File: src/rtl/secuenciador_captura_pkg.sv
// secuenciador_captura_pkg: FSM state encoding and default geometry shared by the RTC capture sequencer.
package secuenciador_captura_pkg;
    typedef enum logic [2:0] {IDLE, REQ, WAIT_ACK, STORE, COMMIT} estado_t;
    localparam int NUM_REGS_DEF    = 11;
    localparam int VBLANK_LINE_DEF = 480;
    localparam int TIMEOUT_DEF     = 15;
    function automatic logic es_bcd(input logic [7:0] b);
        return (b[7:4] <= 4'd9) && (b[3:0] <= 4'd9);
    endfunction
endpackage

File: src/rtl/secuenciador_captura_timeout.sv
// timeout_contador: counts WAIT_ACK cycles; expired flags the last cycle allowed before abort.
module timeout_contador #(
    parameter int TIMEOUT = 15
)(
    input  logic clk,
    input  logic reset,
    input  logic load,
    input  logic enable,
    output logic expired
);
    localparam int W = $clog2(TIMEOUT + 1);
    logic [W-1:0] cnt;
    always_ff @(posedge clk or posedge reset) begin
        if (reset) cnt <= '0;
        else if (load) cnt <= '0;
        else if (enable) cnt <= cnt + W'(1);
    end
    assign expired = enable && (cnt == W'(TIMEOUT - 1));
endmodule

File: src/rtl/secuenciador_captura.sv
// secuenciador_captura: reads NUM_REGS RTC bytes during vertical blanking and commits them atomically.
// Define CAPTURA_BCD_CHECK_EN to abort the capture on any byte that is not valid BCD.
module secuenciador_captura
    import secuenciador_captura_pkg::*;
#(
    parameter int NUM_REGS    = NUM_REGS_DEF,
    parameter int VBLANK_LINE = VBLANK_LINE_DEF,
    parameter int TIMEOUT     = TIMEOUT_DEF
)(
    input  logic                  clk,
    input  logic                  reset,
    input  logic [9:0]            pixely,
    output logic                  rd_req,
    output logic [3:0]            rd_addr,
    input  logic                  rd_ack,
    input  logic [7:0]            rd_data,
    output logic [8*NUM_REGS-1:0] datos_o,
    output logic                  frame_ok,
    output logic                  busy,
    output logic                  err
);
    estado_t    state, state_n;
    logic [3:0] index;
    logic [7:0] staging [NUM_REGS];
    logic       prev_blank, blanking, vb_start, last, expired, abort;

    assign blanking = pixely >= 10'(VBLANK_LINE);
    assign vb_start = blanking && !prev_blank;
    assign last     = index == 4'(NUM_REGS - 1);
    assign rd_req   = (state == REQ) || (state == WAIT_ACK);
    assign rd_addr  = index;
    assign busy     = state != IDLE;

    timeout_contador #(.TIMEOUT(TIMEOUT)) u_timeout (
        .clk     (clk),
        .reset   (reset),
        .load    (state == REQ),
        .enable  (state == WAIT_ACK),
        .expired (expired)
    );

    always_comb begin
        state_n = state;
        abort   = 1'b0;
        case (state)
            IDLE:     state_n = vb_start ? REQ : IDLE;
            REQ:      state_n = WAIT_ACK;
            WAIT_ACK: begin
                state_n = rd_ack ? STORE : WAIT_ACK;
                abort   = !rd_ack && expired;
            end
            STORE:    state_n = last ? COMMIT : REQ;
            COMMIT:   state_n = IDLE;
            default:  state_n = IDLE;
        endcase
        // Leaving blanking mid-capture would expose a torn snapshot, so bail out.
        if (state != IDLE && !blanking) abort = 1'b1;
`ifdef CAPTURA_BCD_CHECK_EN
        if (state == STORE && !es_bcd(staging[index])) abort = 1'b1;
`endif
        if (abort) state_n = IDLE;
    end

    always_ff @(posedge clk or posedge reset) begin
        if (reset) begin
            state      <= IDLE;
            index      <= 4'd0;
            prev_blank <= 1'b0;
            datos_o    <= '0;
            frame_ok   <= 1'b0;
            err        <= 1'b0;
            for (int k = 0; k < NUM_REGS; k++) staging[k] <= 8'd0;
        end else begin
            state      <= state_n;
            prev_blank <= blanking;
            err        <= abort;
            frame_ok   <= (state == COMMIT) && !abort;
            if (state == IDLE && vb_start) index <= 4'd0;
            if (state == STORE && !abort && !last) index <= index + 4'd1;
            if (state == WAIT_ACK && rd_ack && !abort) staging[index] <= rd_data;
            if (state == COMMIT && !abort)
                for (int k = 0; k < NUM_REGS; k++) datos_o[8*k +: 8] <= staging[k];
        end
    end
endmodule

File: config.mk
export PLATFORM = ihp-sg13g2
export DESIGN_NAME = secuenciador_captura
export DESIGN_NICKNAME = d
export VERILOG_FILES = /design/src/rtl/secuenciador_captura_pkg.sv /design/src/rtl/secuenciador_captura_timeout.sv /design/src/rtl/secuenciador_captura.sv
export SDC_FILE = /design/constraint.sdc
export NUM_CORES = 1
export LEC_CHECK = 0
export BUFFER_PORTS_ARGS = -buffer_cell sg13g2_buf_2
export CORE_UTILIZATION = 49
export DETAILED_ROUTE_END_ITERATION = 8
export MAX_ROUTING_LAYER = Metal4
export PLACE_DENSITY = 0.72
export SETUP_SLACK_MARGIN = 0.3
export SYNTH_ARGS = -nofsm -noshare
export SYNTH_HDL_FRONTEND = slang
export SYNTH_HIERARCHICAL = 1
export SYNTH_SLANG_ARGS = --single-unit
File: constraint.sdc
create_clock -name clk -period 4.1 [get_ports clk]
set_input_delay 0.41 -clock clk [delete_from_list [all_inputs] [get_ports clk]]
set_output_delay 0.41 -clock clk [all_outputs]
set_load 0.1 [all_outputs]
==> impl_metrics.csv, run 1 <==
group,metric,value,unit
status,status,"finished, violations left",
status,violations,"max-fanout violations",
floorplan,dieWidth,204,um
sta,worst_pin_slew,0.977,ns
placement,port_buffers,111,
sta,fin_skew,0.00428,ns
sta,drv_fanout,1,
detailed_routing,routed.top_layer,"Metal4",
global_route,gr-total-overflow,0,
flow_run,drv_cap,0,
cts,clock-sinks,190,
yosys,synth_comb_area_leader,"multiplexers",
yosys,synth_commonest_cells,"dfrbpq_1 (190), mux2_1 (167), buf_2 (12)",
floorplan,start_util,0.500,
sta,hold_viol,0,
cts,cts_max_path_buffers,3,
placement,hpwl,17400,um
yosys,synth_seq_area_share,0.665,
yosys,synth-seq-cells,190,
global_route,grt_use_total,0.107,
yosys,synth_top_area_frac,0.665,
sta,post-route-period-util,0.478,
floorplan,core.rowCount,44,
yosys,syn_nets,514,
worst_setup_path,worstSetupEndpointType,"register",
layout,fillers,1312,
hold_path,hold_path_class,"input port to register",
cts,post-cts-setup-buffers,0,
worst_setup_path,crit_fanout,8,
layout,area_growth,16.5,%
detailed_routing,postRouteAntennaNets,0,
sta,final.setup.worst_slack,2.14,ns
layout,stdcell_count,670,
cts,cts_root_buf,"buf_8",
yosys,yosysWarnings,4,
detailed_routing,viasPerCell,6.53,
detailed_routing,dr_total_vias,4372,
yosys,synth-main-ff-cell,"dfrbpq_1",
global_route,antenna_found_initial,0,
global_route,grt_max_degree,17,
sta,grt_setup_unrepaired,"no",
sta,maxSlewHeadroom,0.610,
worst_setup_path,crit_family,"buffers and inverters",
yosys,yosysMostFrequentCell,"dfrbpq_1",
detailed_routing,drc,0,
power_and_ir_drop,power_per_cell_area,281,nW/um2
worst_setup_path,crit_required,4.35,ns
sta,setup_violations,0,
sta,fin_crit,1.96,ns
detailed_routing,postRouteWirelength,23800,um
yosys,syn-cell-area,14000,um2
worst_setup_path,start_kind,"input port",
layout,seqCellArea,9310,um2
cts,cts_hold_buf,0,
worst_setup_path,r2r_cells,5,
worst_setup_path,cp_cell_sequence,"buf_2, nand4_1, and2_1, inv_16, and3_2, buf_1, buf_1, buf_1, mux2_1",
worst_setup_path,cpPeakStageDelay,0.31,ns
sta,final_max_slew_viol_count,0,
detailed_routing,wl_metal4,341,um
detailed_routing,wl_per_cell,35.5,um
worst_setup_path,path_buf_inv,5,
power_and_ir_drop,peakVddDrop,0.00260,V
detailed_routing,drtIter0Drc,244,
yosys,yosysUniqueCellTypes,32,
layout,multi_input_area,4010,um2
yosys,synthXorXnorAreaFrac,0.00415,
yosys,syn_inst,493,
sta,fin_setup_tns,0,ns
layout,drive_above_1_share,0.263,
yosys,muxShareOfSynthArea,0.229,
layout,antenna_cells,0,
detailed_routing,dr.pass1.iters,4,
hold_path,min_path_cells,3,
worst_setup_path,cpMostUsedCell,"buf_1",
layout,fin_util,0.582,
yosys,synth.avg_cell_area,28.4,um2
floorplan,pin_count,117,
cts,cts_tree,"done",
placement,place.gp.congestion,0.635,
floorplan,dieArea,41600,um2
worst_setup_path,setup.worst_path.class,"input port to register",
cts,clk_pin_slew,0.03,ns
floorplan,core,28000,um2
worst_setup_path,arrival,2.21,ns
floorplan,die_h,204,um
yosys,synth_compound_area_frac,0.00894,
global_route,grt_pass1_wl,36400,um
worst_setup_path,cp.depth,9,
yosys,synthSimpleGateAreaFrac,0.0443,
cts,cts_resized,0,
global_route,grt_pass1_vias,4883,
power_and_ir_drop,leakagePower,866,nW
cts,htree_levels,5,
placement,dp_slack,1.74,ns
detailed_routing,routed-wl-metal3,10800,um
cts,cts_buffers,49,
cts,clock_latency,0.37,ns
floorplan,nWellTaps,0,
yosys,yosysTopAreaCell,"dfrbpq_1",
layout,nNetsFinal,691,
worst_setup_path,cp_slowest_cell,"and2_1",
yosys,synthTopCellsByArea,"dfrbpq_1 (66%), mux2_1 (22%), buf_8 (1.7%), mux2_2 (1.3%), buf_16 (0.97%)",
placement,placed_cells,619,
power_and_ir_drop,fin_total_pwr,4.59,mW
detailed_routing,wl_metal2,12600,um
sta,fmax,510,MHz
worst reg2reg max path: stages, from the launching register on:
cell and delay (ns):
dfrbpq_1 0.24, nand2b_1 0.18, buf_1 0.18, or2_1 0.16
nor3_1 0.66, mux2_1 0.30
cells by family (layout without fill, tap and decap cells):
kind of cell,after synthesis,in the layout
flip-flops,190,190
multiplexers,176,176
AND/OR/NAND/NOR,65,65
buffers and inverters,47,224
AO/OA/AOI/OAI,11,11
XOR/XNOR,4,4
layout make-up:
type / instances / share of cell area
multi-input combinational: 256 / 0.246
sequential: 190 / 0.571
inverter: 8 / 0.00445
timing repair buffer: 165 / 0.0859
clock buffer: 49 / 0.0922
clock inverter: 2 / 0.000667
sequential cells by signal, indices dropped and copies added (netlist names):
| name | count |
|---|---|
| state | 3 |
| err | 1 |
| prev_blank | 1 |
| datos_o | 88 |
| staging | 88 |
| rd_addr | 4 |
| u_timeout/cnt | 4 |
| frame_ok | 1 |
where the power goes:
part | total (mW) | switching [mW] | internal [mW]
registers | 2.69 | 0.0443 | 2.65
clock network | 1.71 | 0.547 | 1.16
logic | 0.192 | 0.120 | 0.0727
layer usage:
| layer | up-vias | track usage |
|---|---|---|
| Metal1 | 2231 | - |
| Metal2 | 2083 | 0.192 |
| Metal3 | 58 | 0.125 |
| Metal4 | 0 | 0 |
| Metal5 | - | - |
layout by cell type, fill, tap and decap left out, types with 2 or more instances in the layout:
| master | n |
|---|---|
| a21o_1 | 4 |
| a221oi_1 | 2 |
| buf_1 | 53 |
| buf_16 | 16 |
| buf_2 | 112 |
| buf_8 | 33 |
| dfrbpq_1 | 190 |
| inv_1 | 9 |
| mux2_1 | 167 |
| mux2_2 | 9 |
| nand2_1 | 8 |
| nand2b_1 | 9 |
| nand3_1 | 6 |
| nand4_1 | 5 |
| nor2_1 | 8 |
| nor2b_1 | 3 |
| nor3_1 | 11 |
| nor4_1 | 5 |
| o21ai_1 | 5 |
| or2_1 | 2 |
| xor2_1 | 3 |
metrics by stage:
step	cell area, um2	hold WS [ns]
final	16300	0.250
after global routing	16300	0.227
after CTS	16300	0.235
after detailed placement	14800	0.307
after global placement	14800	0.307
after floorplan	14000	0.299
final timing paths:
check	startpoint	to	slack [ns]
hold / removal	rd_ack	state[0]$_DFF_PP0_	0.25
min in group asynchronous	reset	u_timeout/cnt[3]$_DFFE_PP0P_	0.32
hold reg to reg	datos_o[65]$_DFFE_PP0P_	datos_o[65]$_DFFE_PP0P_	0.31
setup reg to reg	state[2]$_DFF_PP0_	staging[73]$_DFFE_PP0P_	2.25
setup / recovery	pixely[8]	datos_o[10]$_DFFE_PP0P_	2.14
max in group asynchronous	reset	datos_o[55]$_DFFE_PP0P_	2.62
No activity file was read; power rests on OpenSTA's default activity.
==> run 2: changes to the inputs <==
PLACE_DENSITY = 0.75   (was 0.72)
clock period = 1.6 ns   (was 4.1 ns; I/O delays follow)
==> run 2 against run 1 <==
Effect of this change:
- the flow still finishes with violations (max-fanout violations)
- first-iteration DRC count is 8.2% lower
- combinational power grew to 2.9 times the previous value
- cell count is 4.6% higher
- die area stayed put
- hold slack worse by 0.22 ns
- clock-buffer cell count is 2 higher
- design area is 2.6% higher
- critical path type is now register to primary output
- largest power group unchanged
==> impl_metrics.csv, run 2 (same netlist as run 1, synthesis figures left out) <==
group,metric,value,unit
status,status,"finished, violations left",
status,violations,"max-fanout violations",
power_and_ir_drop,comb_power_share,0.047,
cts,cts_root_buf,"buf_8",
global_route,grt_use_total,0.110,
power_and_ir_drop,fin_total_pwr,11.9,mW
sta,fin_skew,0.00402,ns
power_and_ir_drop,pwr-share-clk,0.372,
placement,hpwl,17500,um
floorplan,dieArea,41600,um2
flow_run,drv_cap,0,
sta,setup_violations,0,
floorplan,die_h,204,um
hold_path,hold_path_class,"input port to register",
floorplan,core,28000,um2
sta,post-route-period-util,0.781,
sta,final_max_slew_viol_count,0,
worst_setup_path,crit_family,"simple AND/OR/NAND/NOR gates",
worst_setup_path,crit_fanout,7,
sta,fin_crit,1.25,ns
detailed_routing,postRouteAntennaNets,0,
power_and_ir_drop,swShare,0.157,
floorplan,nWellTaps,0,
sta,maxSlewHeadroom,0.869,
worst_setup_path,r2r_slack,0.38,ns
layout,final_common_cell,"dfrbpq_1",
layout,top_regs,"datos_o: 88 flops, staging: 88 flops",
detailed_routing,dr_total_vias,4531,
floorplan,pin_count,117,
detailed_routing,dr.pass1.iters,4,
floorplan,start_util,0.500,
cts,cts_buffers,49,
layout,multi_input_area,4030,um2
worst_setup_path,path_buf_inv,2,
hold_path,holdPathEnd,"staging[68]$_DFFE_PP0P_",
sta,fmax,800,MHz
worst_setup_path,cp_cell_sequence,"buf_8, nand2b_1, nor2_2, or2_1, buf_8",
worst_setup_path,worstSetupEndpointType,"primary output",
layout,fillers,1321,
global_route,grt_max_degree,17,
global_route,grt_pass1_vias,4977,
hold_path,min_path_cells,2,
cts,htree_levels,5,
worst_setup_path,start_kind,"register",
sta,hold_viol,0,
sta,grt_setup_unrepaired,"yes",
cts,clk_pin_slew,0.03,ns
worst_setup_path,cp_slowest_cell,"dfrbpq_2",
power_and_ir_drop,power.net_switching,1.86,mW
hold_path,min_from,"rd_data[4]",
floorplan,core.rowCount,44,
layout,drive_above_1_share,0.305,
layout,most-common-layout-cells,"dfrbpq_1 (184), mux2_1 (167), buf_2 (132), buf_1 (54), buf_8 (39)",
layout,nNetsFinal,720,
layout,antenna_cells,0,
global_route,antenna_found_initial,0,
placement,port_buffers,111,
worst_setup_path,crit_required,1.44,ns
power_and_ir_drop,p_seq_frac,0.582,
worst_setup_path,arrival,1.09,ns
detailed_routing,drc,0,
detailed_routing,wl_per_cell,34.9,um
sta,fin_setup_tns,0,ns
global_route,gr-total-overflow,0,
worst_setup_path,r2r-end,"staging[2]$_DFFE_PP0P_",
worst_setup_path,setup.worst_path.class,"register to primary output",
detailed_routing,drtIter0Drc,224,
sta,worst_pin_slew,0.329,ns
global_route,grt_pass1_wl,37100,um
placement,place.gp.congestion,0.640,
floorplan,dieWidth,204,um
detailed_routing,postRouteWirelength,24500,um
power_and_ir_drop,power_per_cell_area,708,nW/um2
detailed_routing,viasPerCell,6.46,
cts,clock-sinks,190,
cts,clock_latency,0.37,ns
cts,cts_max_path_buffers,3,
layout,seqCellArea,9320,um2
worst_setup_path,crit-reg2reg-launch,"state[1]$_DFF_PP0_",
cts,cts_tree,"done",
worst_setup_path,cpMostUsedCell,"buf_8",
power_and_ir_drop,peakVddDrop,0.0121,V
worst_setup_path,cpPeakStageDelay,0.21,ns
power_and_ir_drop,leakagePower,842,nW
sta,drv_fanout,1,
layout,area_growth,19.5,%
power_and_ir_drop,internal_power,10.0,mW
worst_setup_path,r2r_cells,5,
[run 2: changes by cell type in the layout (fill, tap and decap cells not counted), moves of 3 or more]
cell,before,now
buf_2,112,132
buf_8,33,39
dfrbpq_1,190,184
dfrbpq_2,0,6
dlygate4sd3_1,0,3
nor2_1,8,5
nor2_2,0,3
[run 2: per-stage QoR]
stage	utilization	instance area (um2)	hold WS, ns	cells	setup slack (ns)
after floorplan	-	14000	0.266	493	0.339
after global placement	0.536	15000	0.305	639	0.0786
after detailed placement	0.536	15000	0.307	639	0.0327
after CTS	0.593	16600	0.000468	694	0.243
after global routing	0.597	16700	0.00486	701	0.263
final	0.597	16700	0.0321	701	0.350
[run 2: how the worst max path moves through the flow]
stage	from	end	cells after the start
2_1_floorplan	rd_addr[3]$_DFFE_PP0P_	staging[0]$_DFFE_PP0P_	6
3_3_place_gp	pixely[8]	staging[38]$_DFFE_PP0P_	7
3_5_place_dp	pixely[8]	staging[36]$_DFFE_PP0P_	7
4_1_cts	state[0]$_DFF_PP0_	rd_req	5
5_1_grt	state[1]$_DFF_PP0_	rd_req	4
6_report	state[0]$_DFF_PP0_	rd_req	5
[run 2: metal layers]
layer	global-route usage	routed length, um	vias up
Metal5	-	0	-
Metal4	0.00118	544	0
Metal3	0.127	11100	71
Metal2	0.196	12800	2152
Metal1	-	-	2308
[run 2: cell type report]
class	instances	share of cell area
clock buffers	51	0.0907
inverters	8	0.00466
repair buffers	194	0.106
clock inverters	2	0.000650
flip-flops and latches	190	0.557
multi-input cells	256	0.241
[run 2: power by group through the flow]
| stage | sequential [mW] | combinational [mW] | clock, mW |
|---|---|---|---|
| final | 6.90 | 0.552 | 4.41 |
| after global routing | 6.92 | 0.592 | 4.64 |
| after CTS | 6.90 | 0.516 | 4.45 |
| after detailed placement | 6.95 | 0.496 | 0 |
| after global placement | 6.94 | 0.483 | 0 |
| after floorplan | 6.96 | 0.340 | 0 |
[run 2: repair_timing]
action | CTS | global route
hold buffers | 1 | 2
setup buffers | 1 | 5
gates resized for setup | 11 | 14
hold endpoints to repair | 1 | 3
pin swaps | 1 | 2
setup endpoints to repair | 36 | 157
[run 2: worst register-to-register path, stage by stage (launching register included)]
cell	delay (ns)
dfrbpq_1	0.26
nand2b_2	0.11
buf_2	0.15
nor4_1	0.21
buf_4	0.19
mux2_1	0.18
==> run 3: changes to the inputs <==
ABC_AREA = 1   (was default)
clock period = 1 ns   (was 1.6 ns; I/O delays follow)
==> run 3 against run 2 <==
Effect of this change:
- the run ends with max-fanout violations, negative setup slack unresolved
- register-to-register slack got worse by 0.88 ns
- global-route usage increased by 5.1 points
- area after synthesis increased by 2.2%
- hold slack worse by 0.024 ns
- largest cell class unchanged
==> impl_metrics.csv, run 3 <==
group,metric,value,unit
floorplan,pin_count,117,
yosys,syn-cell-area,14300,um2
cts,cts_tree,"done",
placement,place.gp.congestion,0.617,
detailed_routing,drtIter0Drc,676,
cts,clock-sinks,190,
detailed_routing,dr_total_vias,6968,
yosys,yosysTopAreaCell,"dfrbpq_1",
worst_setup_path,cpPeakStageDelay,0.20,ns
worst_setup_path,worstSetupEndpointType,"register",
power_and_ir_drop,fin_total_pwr,22.2,mW
sta,final_max_slew_viol_count,0,
layout,multi_input_area,4390,um2
layout,area_growth,64.7,%
layout,antenna_cells,0,
yosys,syn_nets,694,
detailed_routing,dr.pass1.iters,5,
floorplan,die_h,206,um
sta,final.setup.worst_slack,-0.496,ns
sta,fmax,668,MHz
detailed_routing,wl_per_cell,37.5,um
worst_setup_path,crit_required,1.21,ns
detailed_routing,postRouteAntennaNets,0,
layout,nNetsFinal,1085,
layout,top_regs,"datos_o: 88 flops, staging: 88 flops",
power_and_ir_drop,peakVddDrop,0.0148,V
power_and_ir_drop,power_per_cell_area,941,nW/um2
worst_setup_path,start_kind,"register",
layout,drive_above_1_share,0.411,
worst_setup_path,arrival,1.70,ns
global_route,gr-total-overflow,0,
floorplan,start_util,0.505,
sta,drv_fanout,1,
detailed_routing,routed.top_layer,"Metal4",
cts,clock_latency,0.38,ns
flow_run,drv_cap,0,
floorplan,dieWidth,206,um
yosys,syn_inst,673,
yosys,synth_commonest_cells,"dfrbpq_1 (190), nand2_1 (153), mux2_1 (80)",
detailed_routing,wl_metal2,22600,um
status,status,"finished, violations left",
yosys,synth.avg_cell_area,21.3,um2
detailed_routing,postRouteWirelength,40000,um
sta,fin_crit,1.50,ns
worst_setup_path,cp_cell_sequence,"nor3_2, buf_2, nand2_2, a21oi_2, nand3_1, buf_4, buf_16, buf_8, o21ai_1",
yosys,synthTopCellsByArea,"dfrbpq_1 (65%), mux2_1 (10%), nand2_1 (7.8%), nand3_1 (4.2%), o21ai_1 (2.3%)",
sta,holdWs,0.00783,ns
cts,htree_levels,5,
power_and_ir_drop,leakagePower,645,nW
floorplan,dieArea,42400,um2
status,violations,"max-fanout violations, negative setup slack",
yosys,yosysUniqueCellTypes,28,
yosys,synth-main-ff-cell,"dfrbpq_1",
floorplan,core.rowCount,44,
cts,clk_pin_slew,0.03,ns
detailed_routing,wl_metal4,2570,um
global_route,antenna_found_initial,0,
floorplan,nWellTaps,0,
sta,grt_setup_unrepaired,"yes",
global_route,grt_use_total,0.161,
cts,cts_root_buf,"buf_8",
sta,fin_setup_tns,-59.93,ns
hold_path,hold_path_class,"input port to register",
detailed_routing,routed-wl-metal3,14800,um
floorplan,core,28300,um2
worst_setup_path,setup.worst_path.class,"register to register",
yosys,yosysWarnings,4,
sta,maxSlewHeadroom,0.897,
layout,final_common_cell,"buf_1",
cts,cts_buffers,49,
layout,fillers,782,
yosys,synth_top_area_frac,0.650,
detailed_routing,drc,0,
sta,worst_pin_slew,0.259,ns
global_route,grt_max_degree,17,
yosys,synth-seq-cells,190,
placement,hpwl,20300,um
worst_setup_path,cp_slowest_cell,"nand3_1",
global_route,grt_pass1_vias,6763,
placement,port_buffers,111,
yosys,synth_seq_area_share,0.650,
placement,dp_slack,-0.329,ns
layout,seqCellArea,9480,um2
sta,hold_viol,0,
yosys,yosysMostFrequentCell,"dfrbpq_1",
worst_setup_path,crit_fanout,6,
cts,cts_max_path_buffers,3,
detailed_routing,viasPerCell,6.52,
sta,post-route-period-util,1.50,
global_route,grt_pass1_wl,54600,um
sta,fin_skew,0.0115,ns
sta,setup_violations,186,
layout,most-common-layout-cells,"buf_1 (176), buf_16 (125), nand2_1 (110), dfrbpq_2 (96), dfrbpq_1 (94)",
run 3: cell types whose count changed after synthesis, moves of 9 or more:
cell     delta
a21oi_1     +9
nor2_1     +12
mux2_2      -9
o21ai_1    +32
inv_1      +21
nand3_1    +60
nand2_1   +145
mux2_1     -87
run 3: final cells by class:
class                      instances  area share
sequential                       190       0.402
timing repair buffer             389       0.337
multi-input combinational        402       0.186
clock buffer                      53      0.0650
inverter                          32     0.00969
clock inverter                     2    0.000462
run 3: worst paths after layout:
path,from,cells past startpoint,slack (ns),to
min,rd_data[1],3,0.008,staging[41]$_DFFE_PP0P_
min in group asynchronous,reset,3,0.08,datos_o[68]$_DFFE_PP0P_
max in group asynchronous,reset,4,0.50,datos_o[22]$_DFFE_PP0P_
max,state[0]$_DFF_PP0_,9,-0.50,staging[17]$_DFFE_PP0P_
max reg2reg,state[0]$_DFF_PP0_,9,-0.50,staging[17]$_DFFE_PP0P_
min reg2reg,staging[81]$_DFFE_PP0P_,2,0.29,staging[81]$_DFFE_PP0P_
run 3: routing by layer:
metal,global-route usage,vias to the layer above
Metal1,-,3162
Metal2,0.319,3447
Metal3,0.158,359
Metal4,0.00745,0
Metal5,-,-
run 3: cells by family (layout without fill, tap and decap cells):
kind of cell / after synthesis / after routing / synth area share
xor+xnor: 2 / 2 / 0.00203
flops: 190 / 190 / 0.650
simple gates: 273 / 273 / 0.155
mux: 80 / 80 / 0.101
buf+inv: 81 / 476 / 0.0617
compound gates: 47 / 47 / 0.0302
run 3: repair_timing:
action                                  in CTS  in global routing
hold endpoints to repair                    21                  1
setup buffers                               83                 47
endpoints found under the setup margin     285                285
pin swaps                                   14                 17
gates resized for setup                    432                 82
hold buffers                                 9                  1
gates cloned                                 0                  0
run 3: per-stage QoR:
stage	area [um2]	util	instances
6_report	23600	0.832	1068
5_1_grt	23600	0.832	1068
4_1_cts	22400	0.790	1020
3_5_place_dp	16200	0.573	873
3_3_place_gp	16200	0.573	873
2_1_floorplan	14600	-	673
run 3: report_power, final:
part / switching, mW / internal (mW)
logic: 1.53 / 1.26
clock network: 2.59 / 4.80
registers: 0.463 / 11.6
total: 4.58 / 17.6
run 3: critical path: cells and delay by family, from the launching register on:
family,cells,cell delay [ns]
AO/OA/AOI/OAI,2,0.29
buffers and inverters,4,0.44
flip-flops,1,0.19
AND/OR/NAND/NOR,3,0.40
